--- config.mk ---
export PLATFORM = asap7
export DESIGN_NAME = rx_word_assembler
export DESIGN_NICKNAME = d
export VERILOG_FILES = /design/src/rtl/rx_word_pkg.sv /design/src/rtl/rx_word_assembler_align_fsm.sv /design/src/rtl/rx_word_assembler.sv
export SDC_FILE = /design/constraint.sdc
export NUM_CORES = 1
export LEC_CHECK = 0
export ABC_CLOCK_PERIOD_IN_PS = 420
export BUFFER_PORTS_ARGS = -buffer_cell BUFx2_ASAP7_75t_R
export CAP_MARGIN = 5
export CORE_MARGIN = 2
export CORE_UTILIZATION = 40
export CORNER = TC
export CTS_CLUSTER_DIAMETER = 8
export DETAILED_ROUTE_END_ITERATION = 10
export PLACE_DENSITY_LB_ADDON = 0.12
export SYNTH_ARGS = -nofsm -noshare
export SYNTH_HDL_FRONTEND = slang
export SYNTH_SLANG_ARGS = --single-unit
--- constraint.sdc ---
# times in ps, capacitances in fF
create_clock -name clkRx -period 420 [get_ports clkRx]
set_clock_uncertainty 5 [all_clocks]
set_input_delay 63 -clock clkRx [delete_from_list [all_inputs] [get_ports clkRx]]
set_output_delay 63 -clock clkRx [all_outputs]
set_load 1 [all_outputs]
--- src/rtl/rx_word_pkg.sv ---
// rx_word_pkg: shared encodings, default COM symbol and word-length helper for rx_word_assembler.
package rx_word_pkg;
    localparam logic [1:0] DS_8 = 2'b00;
    localparam logic [1:0] DS_16 = 2'b01;
    localparam logic [1:0] DS_32 = 2'b10;
    localparam logic [7:0] COM_SYM_DEFAULT = 8'hBC;
    typedef enum logic {UNALIGNED = 1'b0, ALIGNED = 1'b1} alignState_t;
    function automatic logic [2:0] wordLen(input logic [1:0] ds);
        return ds == DS_16 ? 3'd2 : ds == DS_32 ? 3'd4 : 3'd1;
    endfunction
endpackage

--- src/rtl/rx_word_assembler_align_fsm.sv ---
// rx_align_fsm: alignment state, consecutive-invalid counter and COM detection for rx_word_assembler.
module rx_align_fsm
    import rx_word_pkg::*;
#(
    parameter logic [7:0] COM_SYM = COM_SYM_DEFAULT,
    parameter int LOSS_THRESH = 4
) (
    input  logic       clkRx,
    input  logic       rst,
    input  logic       enb,
    input  logic [7:0] dataIn,
    input  logic       kIn,
    input  logic       invalidIn,
    input  logic       partial,
    output logic       aligned,
    output logic       comDet,
    output logic       realign,
    output logic       drop,
    output logic       store
);
    alignState_t state, stateNxt;
    logic [3:0] invCnt, invCntNxt;
    always_ff @(posedge clkRx) begin
        if (rst) begin
            state <= UNALIGNED;
            invCnt <= '0;
        end else begin
            state <= stateNxt;
            invCnt <= invCntNxt;
        end
    end
    // drop fires on the symbol that brings the invalid run up to LOSS_THRESH
    always_comb begin
        aligned = state == ALIGNED;
        comDet = enb && kIn && !invalidIn && dataIn == COM_SYM;
        drop = enb && aligned && invalidIn && invCnt == 4'(LOSS_THRESH - 1);
        realign = aligned && comDet && partial;
        store = aligned ? enb && !drop : comDet;
        stateNxt = drop ? UNALIGNED : comDet ? ALIGNED : state;
        invCntNxt = drop ? 4'd0 : (enb && aligned) ? (invalidIn ? invCnt + 4'd1 : 4'd0) : invCnt;
    end
endmodule

--- src/rtl/rx_word_assembler.sv ---
// rx_word_assembler: COM-aligned 8/16/32-bit word reassembly from decoded symbols.
// Defining RX_PWRCNT_EN enables the saturating output-toggle counter on pwrCnt.
module rx_word_assembler
    import rx_word_pkg::*;
#(
    parameter logic [7:0] COM_SYM = COM_SYM_DEFAULT,
    parameter int LOSS_THRESH = 4
) (
    input  logic        clkRx,
    input  logic        rst,
    input  logic        enb,
    input  logic [1:0]  dataS,
    input  logic [7:0]  dataIn,
    input  logic        k_in,
    input  logic        invalid_in,
    output logic [7:0]  dataOut8,
    output logic [15:0] dataOut16,
    output logic [31:0] dataOut32,
    output logic [3:0]  kMask,
    output logic        valid,
    output logic        aligned,
    output logic        err,
    output logic [31:0] pwrCnt
);
    logic comDet, realign, drop, store, dsChg, partial, complete, wordErr, errBuf;
    logic [1:0] dsEff, dsReg, idx, effIdx;
    logic [2:0] n;
    logic [31:0] wordNxt, wordBuf, out32Nxt;
    logic [15:0] out16Nxt;
    logic [7:0] out8Nxt;
    logic [3:0] kNxt, kBuf, kMaskNxt;
    logic validNxt, errNxt;

    rx_align_fsm #(.COM_SYM(COM_SYM), .LOSS_THRESH(LOSS_THRESH)) uFsm (
        .clkRx(clkRx),
        .rst(rst),
        .enb(enb),
        .dataIn(dataIn),
        .kIn(k_in),
        .invalidIn(invalid_in),
        .partial(partial),
        .aligned(aligned),
        .comDet(comDet),
        .realign(realign),
        .drop(drop),
        .store(store)
    );

    // A width change or any COM restarts the word, so the symbol lands in byte 0
    always_comb begin
        dsEff = dataS == 2'b11 ? DS_8 : dataS;
        n = wordLen(dsEff);
        dsChg = enb && dsEff != dsReg;
        partial = idx != 2'd0 && !dsChg;
        effIdx = (comDet || dsChg) ? 2'd0 : idx;
        wordNxt = (effIdx == 2'd0 ? 32'd0 : wordBuf) | (32'(invalid_in ? 8'h00 : dataIn) << {effIdx, 3'b000});
        kNxt = (effIdx == 2'd0 ? 4'd0 : kBuf) | (4'(k_in && !invalid_in) << effIdx);
        wordErr = (effIdx != 2'd0 && errBuf) || invalid_in;
        complete = store && {1'b0, effIdx} == n - 3'd1;
        validNxt = complete;
        errNxt = (complete && wordErr) || realign;
        out8Nxt = (complete && n == 3'd1) ? wordNxt[7:0] : dataOut8;
        out16Nxt = (complete && n == 3'd2) ? wordNxt[15:0] : dataOut16;
        out32Nxt = (complete && n == 3'd4) ? wordNxt : dataOut32;
        kMaskNxt = complete ? kNxt : kMask;
    end

    always_ff @(posedge clkRx) begin
        if (rst) begin
            dsReg <= DS_8;
            idx <= 2'd0;
            wordBuf <= '0;
            kBuf <= '0;
            errBuf <= 1'b0;
            dataOut8 <= '0;
            dataOut16 <= '0;
            dataOut32 <= '0;
            kMask <= '0;
            valid <= 1'b0;
            err <= 1'b0;
        end else begin
            if (enb) begin
                dsReg <= dsEff;
                idx <= (store && !complete) ? effIdx + 2'd1 : 2'd0;
            end
            if (store) begin
                wordBuf <= wordNxt;
                kBuf <= kNxt;
                errBuf <= wordErr;
            end
            dataOut8 <= out8Nxt;
            dataOut16 <= out16Nxt;
            dataOut32 <= out32Nxt;
            kMask <= kMaskNxt;
            valid <= validNxt;
            err <= errNxt;
        end
    end

`ifdef RX_PWRCNT_EN
    logic [32:0] pwrSum;
    always_comb pwrSum = {1'b0, pwrCnt} + 33'($countones({dataOut8, dataOut16, dataOut32, kMask, valid} ^ {out8Nxt, out16Nxt, out32Nxt, kMaskNxt, validNxt}));
    always_ff @(posedge clkRx) pwrCnt <= rst ? 32'd0 : pwrSum[32] ? 32'hFFFF_FFFF : pwrSum[31:0];
`else
    assign pwrCnt = 32'd0;
`endif
endmodule

==> results of run 1 <==
registers in the layout (all words and copies together), names as in the netlist, 2 cells and up:
signal and count:
dataOut16 16, dataOut32 32, dataOut8 8, dsReg 2, idx 2, kBuf 4, kMask 4, uFsm.invCnt 4
wordBuf 32
kinds of logic after synthesis:
| family | after synthesis | share of synthesized area (%) |
|---|---|---|
| simple gates | 164 | 19.4 |
| compound gates | 162 | 26.7 |
| buf+inv | 156 | 12.1 |
| flops | 108 | 41.3 |
| xor+xnor | 2 | 0.421 |
| other cells | 1 | 0.0574 |
how the worst min path moves through the flow:
stage          slack (ps)              endpoint  cells past startpoint
2_1_floorplan          51  kBuf[0]$_SDFFE_PP0P_                      1
3_3_place_gp           53  kBuf[0]$_SDFFE_PP0P_                      1
3_5_place_dp           53  kBuf[0]$_SDFFE_PP0P_                      1
4_1_cts                26   idx[1]$_SDFFE_PP0P_                      3
5_1_grt                25   idx[1]$_SDFFE_PP0P_                      3
6_report               28   idx[0]$_SDFFE_PP0P_                      3
worst max-delay path, delay by kind of cell, from the launching register on:
| kind | cells | cell delay, ps |
|---|---|---|
| and+or+nand+nor | 3 | 106 |
| AOI/OAI and AO/OA | 3 | 85 |
| DFF | 1 | 74 |
| buffers and inverters | 2 | 66 |
power groups by stage:
stage / sequential, mW / clock, mW / combinational (mW)
after floorplan: 0.316 / 0 / 0.0283
after global placement: 0.316 / 0 / 0.0301
after detailed placement: 0.316 / 0 / 0.0304
after CTS: 0.303 / 0.185 / 0.0304
after global routing: 0.303 / 0.192 / 0.0326
final: 0.303 / 0.182 / 0.0309
per-layer routing:
metal	vias up	share of wire, %	global-route usage, %
M1	2072	-	-
M7	-	0	0
M6	0	0	0
M5	0	3.4	1.82
M4	73	7.3	2.17
M2	2943	42	15.1
M3	292	48	12.9
cell usage in the layout (no fill, tap or decap), types with 10 or more instances in the layout:
| cell type | n |
|---|---|
| DFFHQNx1 | 108 |
| INVx1 | 80 |
| NAND2x1 | 78 |
| BUFx2 | 77 |
| OA211x2 | 58 |
| TIELOx1 | 32 |
| AND2x2 | 29 |
| AOI211x1 | 26 |
| AO21x1 | 18 |
| OR3x1 | 14 |
| AND4x1 | 13 |
| AND3x1 | 11 |
| AO32x1 | 11 |
| OA21x2 | 11 |
| BUFx3 | 11 |
| OAI21x1 | 10 |
| OR4x1 | 10 |
cell type report:
type	count	area [um^2]
clock buffer	13	1.65
clock inverter	3	0.292
fill	974	102
inverter	83	3.67
multi-input combinational	328	35.4
sequential	108	31.5
tap	100	2.92
tie	32	1.40
timing repair buffer	89	6.72
metrics by stage:
step,util (%),setup slack [ps],std cells,hold slack (ps)
2_1_floorplan,-,82.5,624,50.6
3_3_place_gp,44.1,41.7,740,53.1
3_5_place_dp,44.1,37.7,740,53.0
4_1_cts,45.1,64.4,756,25.7
5_1_grt,45.1,41.9,756,25.0
6_report,45.1,56.5,756,27.8
==> flow_summary.toml, run 1 <==
[status]
outcome = "completed"

[global_route]
first_global_vias = 4888
grt_util_all_layers_pct = 6.57
grt_start_max_net_pins = 49
grt_remaining_overflow = 0
global_route_wire_length_before_repair_mm = 2.70

[timing]
setup_viol = 0
fin_crit_sh_pct = 86.6
slew_headroom_pct = 51.4
max_freq_ghz = 2.75
report.final.slew_viol_count = 0
post-route-min-period_ps = 364
tightestPinTransition_ps = 156
final_hold_viols = 0
rsz_0062_raised_after_global_routing = "false"
fin_setup_tns_ps = 0

[pwr]
power_switching_mw = 0.128
irDropWorstVdd_mv = 1.76
combinationalPowerShare_pct = 6.0
pwrdens_nw_per_um2 = 6170
total_power_mw = 0.516
share_clk_of_total_power_pct = 35.3
p_int_mw = 0.388
seq_power_share_pct = 58.7
power.static_leakage_nw = 78.1
sw_share_pct = 24.8

[setup_path]
path_max_fanout = 32
worst_r2r_path_depth = 8
r2r_setup_slack_ps = 56
r2r-start = "uFsm.aligned$_SDFFE_PP0P_"
cp-endpoint = "dataOut16[0]$_SDFFE_PP0P_"
crit_chain = "INVx2, AND3x1, AOI21x1, AOI21x1, OR5x1, BUFx3, NAND2x1, OA211x2"
worst_setup_path_start_kind = "flip-flop"
cp_common_cell = "AOI21x1"
worst_setup_end_kind = "flip-flop"
critical_path.slowest_cell = "DFFHQNx1"
cp.arrival_ps = 414
critPathLaunch = "uFsm.aligned$_SDFFE_PP0P_"
worstReg2RegEnd = "dataOut16[0]$_SDFFE_PP0P_"
critical_path_required_time_ps = 471
timing.setup.critical_path_class = "flip-flop to flip-flop"
slowest_delay_ps = 74

[die]
core_area_um2 = 185
rows = 50
die_x_um = 17.8
fp.dieArea_um2 = 317
die_h_um = 17.8
start_util_pct = 41.1
io-pin-count = 110

[route]
first_pass_iters = 3
wire_length_reported_by_the_detailed_router_mm = 1.78
wl_m3_um = 846
wl_per_instance_um = 2.35
m4_length_um = 129
detail_route.drc_violations = 0
drt-initial-drc-count = 110
route.vias.total = 5380
ant_nets = 0
m2_length_um = 738
avgViaCountPerCell = 7.12

[final_layout]
drive_above_1_share_pct = 33.4
area.growth.synth_to_final_pct = 9.72
stdcell_area_um2 = 83.6
n_antenna_cell = 0
nNetsFinal = 666

[placed_design]
gp_congestion = 0.569
place.detailed.hpwl_mm = 1.27
placement.io_buffers = 77
cell_area_reported_after_detailed_placement_um2 = 81.6

[synth]
yosysWarningCount = 1
synthDistinctLibCells = 31
synthArstFlopShare_pct = 0
synth_cells = 593
synth_flop_cell = "DFFHQNx1"
yosysTopAreaCellShare_pct = 41.3
netlist_top_cells_area = "DFFHQNx1 41%, NAND2x1 9.0%, OA211x2 8.9%"
post_synth.cell_area_avg_um2 = 0.128
seq_area_frac_synth_pct = 41.3
yosys_register_bits = 108
synth.most_common_cell = "DFFHQNx1"
synthesis.area_um2 = 76.2
yosys.area.top_type = "DFFHQNx1"
synth_commonest_cells = "108 x DFFHQNx1, 80 x INVx1, 78 x NAND2x1"

[clocking]
cts_max_path_buffers = 2
path_clk_slew_ps = 32
cts.repair.resized = 0
cts_buffers = 9
hold_buffers = 0
clockRootBuffer = "BUFx4"
post-cts-setup-buffers = 0
clk-insertion-delay-late_ps = 68
cts.sink_count = 108
clock_tree.htree_level_count = 3
cts_tree = "built"

[worst_hold_path]
hp-start = "enb"
worst_hold_path_type = "primary input to flip-flop"

[run]
max_cap_violations = 0
(Power assumes the default switching activity.)
==> run 2: changes to the inputs <==
CTS_BUF_LIST = BUFx4_ASAP7_75t_R   (was not set)
CTS_CLUSTER_DIAMETER = not set   (was 8)
==> run 2 against run 1 <==
  * Fmax down 0.12%
  * Final cell count is the same
  * Global-route usage hardly changed
  * Sequential share of layout area up 0.22 points
  * Critical path depth did not move
  * Combinational power hardly changed
  * Flip-flop and latch count unchanged
  * Core utilization shrank 0.27 points
  * Critical endpoint is now dataOut16[2]$_SDFFE_PP0P_
==> flow_summary.toml, run 2 (synthesized netlist as in run 1, its figures left out) <==
[pwr]
pwrdens_nw_per_um2 = 5840
power.static_leakage_nw = 77.3
irDropWorstVdd_mv = 1.66

[clocking]
hold_buffers = 0
cts_max_path_buffers = 2
cts_buffers = 9
clockRootBuffer = "BUFx4"
post-cts-setup-buffers = 0
clk-insertion-delay-late_ps = 68
clock_tree.htree_level_count = 3
path_clk_slew_ps = 32
cts.sink_count = 108
cts.repair.resized = 0
cts_tree = "built"

[setup_path]
critical_path.slowest_cell = "DFFHQNx1"
worst_setup_end_kind = "flip-flop"
cp.arrival_ps = 415
slowest_delay_ps = 74
worst_setup_path_start_kind = "flip-flop"
critPathBufInv = 2
critical_path_required_time_ps = 471
path_max_fanout = 32
timing.critical_path.max_delay_family = "simple AND/OR/NAND/NOR gates"
cp_common_cell = "AOI21x1"
crit_chain = "INVx2, AND3x1, AOI21x1, AOI21x1, OR5x1, BUFx3, NAND2x1, OA211x2"
timing.setup.critical_path_class = "flip-flop to flip-flop"

[route]
first_pass_iters = 4
wl_per_instance_um = 2.35
wire_length_reported_by_the_detailed_router_mm = 1.78
drt-initial-drc-count = 117
avgViaCountPerCell = 7.06
ant_nets = 0
route.vias.total = 5340
detail_route.drc_violations = 0

[timing]
report.final.slew_viol_count = 0
slew_headroom_pct = 51.9
tightestPinTransition_ps = 154
fin_setup_tns_ps = 0
rsz_0062_raised_after_global_routing = "false"
post-route-min-period_ps = 364
fin_crit_sh_pct = 86.7
max_freq_ghz = 2.75
setup_viol = 0
final_hold_viols = 0
worst_hold_slack_ps = 27.9

[placed_design]
placement.io_buffers = 77
place.detailed.hpwl_mm = 1.27
gp_congestion = 0.569

[die]
die_x_um = 17.8
core_area_um2 = 185
rows = 50
fp.dieArea_um2 = 317
io-pin-count = 110
start_util_pct = 41.1
die_h_um = 17.8

[status]
outcome = "completed"

[final_layout]
mostFrequentLayoutCell = "DFFHQNx1"
nNetsFinal = 666
area.growth.synth_to_final_pct = 9.07
regs_by_ff_count = "dataOut32: 32 flops, wordBuf: 32 flops, dataOut16: 16 flops"
filler_cell_count = 985
drive_above_1_share_pct = 33.4
n_antenna_cell = 0
commonest_non_fill_non_tap_cells_in_the_layout = "108 x DFFHQNx1, 80 x INVx1, 78 x NAND2x1, 77 x BUFx2, 58 x OA211x2"

[worst_hold_path]
worst_hold_path_type = "primary input to flip-flop"

[global_route]
grt_start_max_net_pins = 49
first_global_vias = 4902
global_route_wire_length_before_repair_mm = 2.70
grt_remaining_overflow = 0
grt_util_all_layers_pct = 6.58

[run]
max_cap_violations = 0
[run 2: cell types whose count changed in the layout (fill, tap and decap cells not counted)]
cell / delta
BUFx4f: -1
INVx2: +4
BUFx10: -3
[run 2: final cells by class]
class	count	area (um^2)	area share (%)
sequential	108	31.5	37.9
inverter	83	3.67	4.42
timing repair buffer	89	6.72	8.09
multi-input combinational	328	35.4	42.6
clock inverter	7	0.525	0.632
tie	32	1.40	1.68
clock buffer	9	0.919	1.11
tap	100	2.92	3.51
[run 2: worst reg2reg max path, stage by stage, from the launching register on]
cell and delay, ps:
DFFHQNx1 74, INVx2 22, AND3x1 31, AOI21x1 25, AOI21x1 31, OR5x1 52, BUFx3 43, NAND2x1 40
OA211x2 29
[run 2: path summary, 6_finish.rpt]
path	to	cells past startpoint	startpoint	slack (ps)
setup reg to reg	dataOut16[2]$_SDFFE_PP0P_	8	uFsm.aligned$_SDFFE_PP0P_	56
setup / recovery	dataOut16[2]$_SDFFE_PP0P_	8	uFsm.aligned$_SDFFE_PP0P_	56
hold reg to reg	kBuf[0]$_SDFFE_PP0P_	1	kBuf[0]$_SDFFE_PP0P_	53
hold / removal	idx[0]$_SDFFE_PP0P_	3	enb	28
[run 2: per-stage QoR]
step	instances	area (um^2)	utilization (%)	worst slack, ps	power (mW)
final	756	83.1	44.9	56.1	0.485
after floorplan	624	77.5	-	82.5	0.345
after CTS	756	83.1	44.9	64.5	0.486
after global placement	740	81.6	44.1	41.7	0.347
after detailed placement	740	81.6	44.1	37.7	0.347
after global routing	756	83.1	44.9	42.5	0.497
[run 2: per-layer routing]
metal	vias to the layer above	GRT usage (%)	wire length, um
M1	2072	-	-
M2	2917	15.1	743
M3	277	12.9	842
M4	74	2.17	128
M5	0	1.86	60
M6	0	0	0
M7	-	0	0
[run 2: power by group]
group / total (mW) / internal, mW / switching, mW
Clock: 0.151 / 0.0457 / 0.105
Combinational: 0.0310 / 0.00848 / 0.0224
Sequential: 0.303 / 0.302 / 0.000481
==> run 3: changes to the inputs <==
CELL_PAD_IN_SITES_DETAIL_PLACEMENT = 0   (was not set)
CELL_PAD_IN_SITES_GLOBAL_PLACEMENT = 1   (was not set)
==> run 3 against run 2 <==
  * Total power down 0.16%
  * Count of clock-buffer cells in the layout stayed put
  * Clock power about the same
  * Register-to-register slack better by 7 ps
  * First-iteration DRC count decreased by 16%
  * Fmax grew 1.9%
  * Flip-flop and latch count did not move
  * Global-route usage decreased by 0.13 points
  * Critical path type unchanged
  * Largest cell class unchanged
  * Highest routed layer unchanged
==> flow_summary.toml, run 3 (synthesized netlist as in run 1, its figures left out) <==
[route]
wire_length_reported_by_the_detailed_router_mm = 1.72
ant_nets = 0
route.vias.total = 5276
drt-initial-drc-count = 98
m2_length_um = 725
wl_per_instance_um = 2.28
first_pass_iters = 4
detail_route.drc_violations = 0
m4_length_um = 124
avgViaCountPerCell = 6.98
wl_m3_um = 800

[pwr]
irDropWorstVdd_mv = 1.81
pwrdens_nw_per_um2 = 5820
power.static_leakage_nw = 77.6

[setup_path]
worst_setup_end_kind = "flip-flop"
timing.setup.critical_path_class = "flip-flop to flip-flop"
slowest_delay_ps = 73
path_max_fanout = 29
worst_r2r_path_depth = 7
worst_setup_path_start_kind = "flip-flop"
critical_path.slowest_cell = "DFFHQNx1"
crit_chain = "AND4x1, NOR2x1, AOI21x1, NAND2x1, BUFx3, OA211x2, AOI221x1"
cp.arrival_ps = 404
critical_path_required_time_ps = 467

[timing]
setup_viol = 0
slew_headroom_pct = 51.9
post-route-min-period_ps = 357
layout_setup_ws_ps = 62.7
fin_crit_sh_pct = 85.1
report.final.slew_viol_count = 0
rsz_0062_raised_after_global_routing = "false"
final_hold_viols = 0
max_freq_ghz = 2.80
tightestPinTransition_ps = 154
fin_setup_tns_ps = 0

[final_layout]
filler_cell_count = 955
nNetsFinal = 666
drive_above_1_share_pct = 33.5
n_antenna_cell = 0
post-route-util_pct = 44.9
mostFrequentLayoutCell = "DFFHQNx1"
commonest_non_fill_non_tap_cells_in_the_layout = "108 x DFFHQNx1, 79 x INVx1, 78 x NAND2x1, 77 x BUFx2, 58 x OA211x2"
finish.cell_count_without_fillers = 756
regs_by_ff_count = "dataOut32: 32 flops, wordBuf: 32 flops, dataOut16: 16 flops"
area.growth.synth_to_final_pct = 9.19

[status]
outcome = "completed"

[die]
core_area_um2 = 185
die_x_um = 17.8
start_util_pct = 41.1
rows = 50
die_h_um = 17.8
io-pin-count = 110
fp.dieArea_um2 = 317

[clocking]
clockRootBuffer = "BUFx4"
cts_buffers = 9
clk-insertion-delay-late_ps = 68
cts.repair.resized = 0
cts_max_path_buffers = 2
hold_buffers = 0
post-cts-setup-buffers = 0
clock_tree.htree_level_count = 3
path_clk_slew_ps = 32
cts.sink_count = 108
cts_tree = "built"

[global_route]
global_route_wire_length_before_repair_mm = 2.65
grt_util_all_layers_pct = 6.45
first_global_vias = 4724
grt_start_max_net_pins = 52
grt_remaining_overflow = 0

[placed_design]
place.detailed.hpwl_mm = 1.26
placement.io_buffers = 77
preCtsSetupSlack_ps = 36.4
placed_cells_incl_taps = 740
gp_congestion = 0.542

[worst_hold_path]
worst_hold_path_type = "primary input to flip-flop"
hold-path-cell-count = 3

[run]
max_cap_violations = 0
-- run 3: cell type report --
| class | count | area, um^2 | share of cell area (%) |
|---|---|---|---|
| clock buffers | 9 | 0.919 | 1.10 |
| clock inverters | 7 | 0.539 | 0.649 |
| inverters | 83 | 3.69 | 4.44 |
| multi-input cells | 328 | 35.4 | 42.6 |
| flip-flops and latches | 108 | 31.5 | 37.9 |
| well taps | 100 | 2.92 | 3.51 |
| tie cells | 32 | 1.40 | 1.68 |
| repair buffers | 89 | 6.78 | 8.15 |
-- run 3: final timing paths --
path,endpoint,slack [ps],start
hold / removal,idx[1]$_SDFFE_PP0P_,29,enb
setup / recovery,kMask[0]$_SDFFE_PP0P_,63,dsReg[0]$_SDFFE_PP0P_
setup reg to reg,kMask[0]$_SDFFE_PP0P_,63,dsReg[0]$_SDFFE_PP0P_
hold reg to reg,dataOut8[0]$_SDFFE_PP0P_,53,dataOut8[0]$_SDFFE_PP0P_
-- run 3: stage by stage --
step	hold WS (ps)	cell area (um^2)	power [mW]
after floorplan	50.6	77.5	0.345
after global placement	52.5	81.7	0.346
after detailed placement	52.9	81.7	0.346
after CTS	26.0	83.2	0.487
after global routing	24.6	83.2	0.498
final	28.8	83.2	0.484
-- run 3: metal layers --
metal / track usage (%) / part of all wire (%)
M4: 1.82 / 7.2
M7: 0 / 0
M5: 2.37 / 4.3
M3: 12.3 / 46
M2: 14.9 / 42
M6: 0 / 0
-- run 3: power by group --
group          switching (mW)  leakage [nW]  internal (mW)
logic                  0.0221          52.3        0.00830
registers            0.000494          23.6          0.302
clock network           0.105          1.66         0.0459
-- run 3: worst max-delay path, delay by kind of cell (launching register included) --
family,cells,cell delay [ps]
buffers and inverters,1,49
DFF,1,73
and+or+nand+nor,3,86
AOI/OAI and AO/OA,3,123
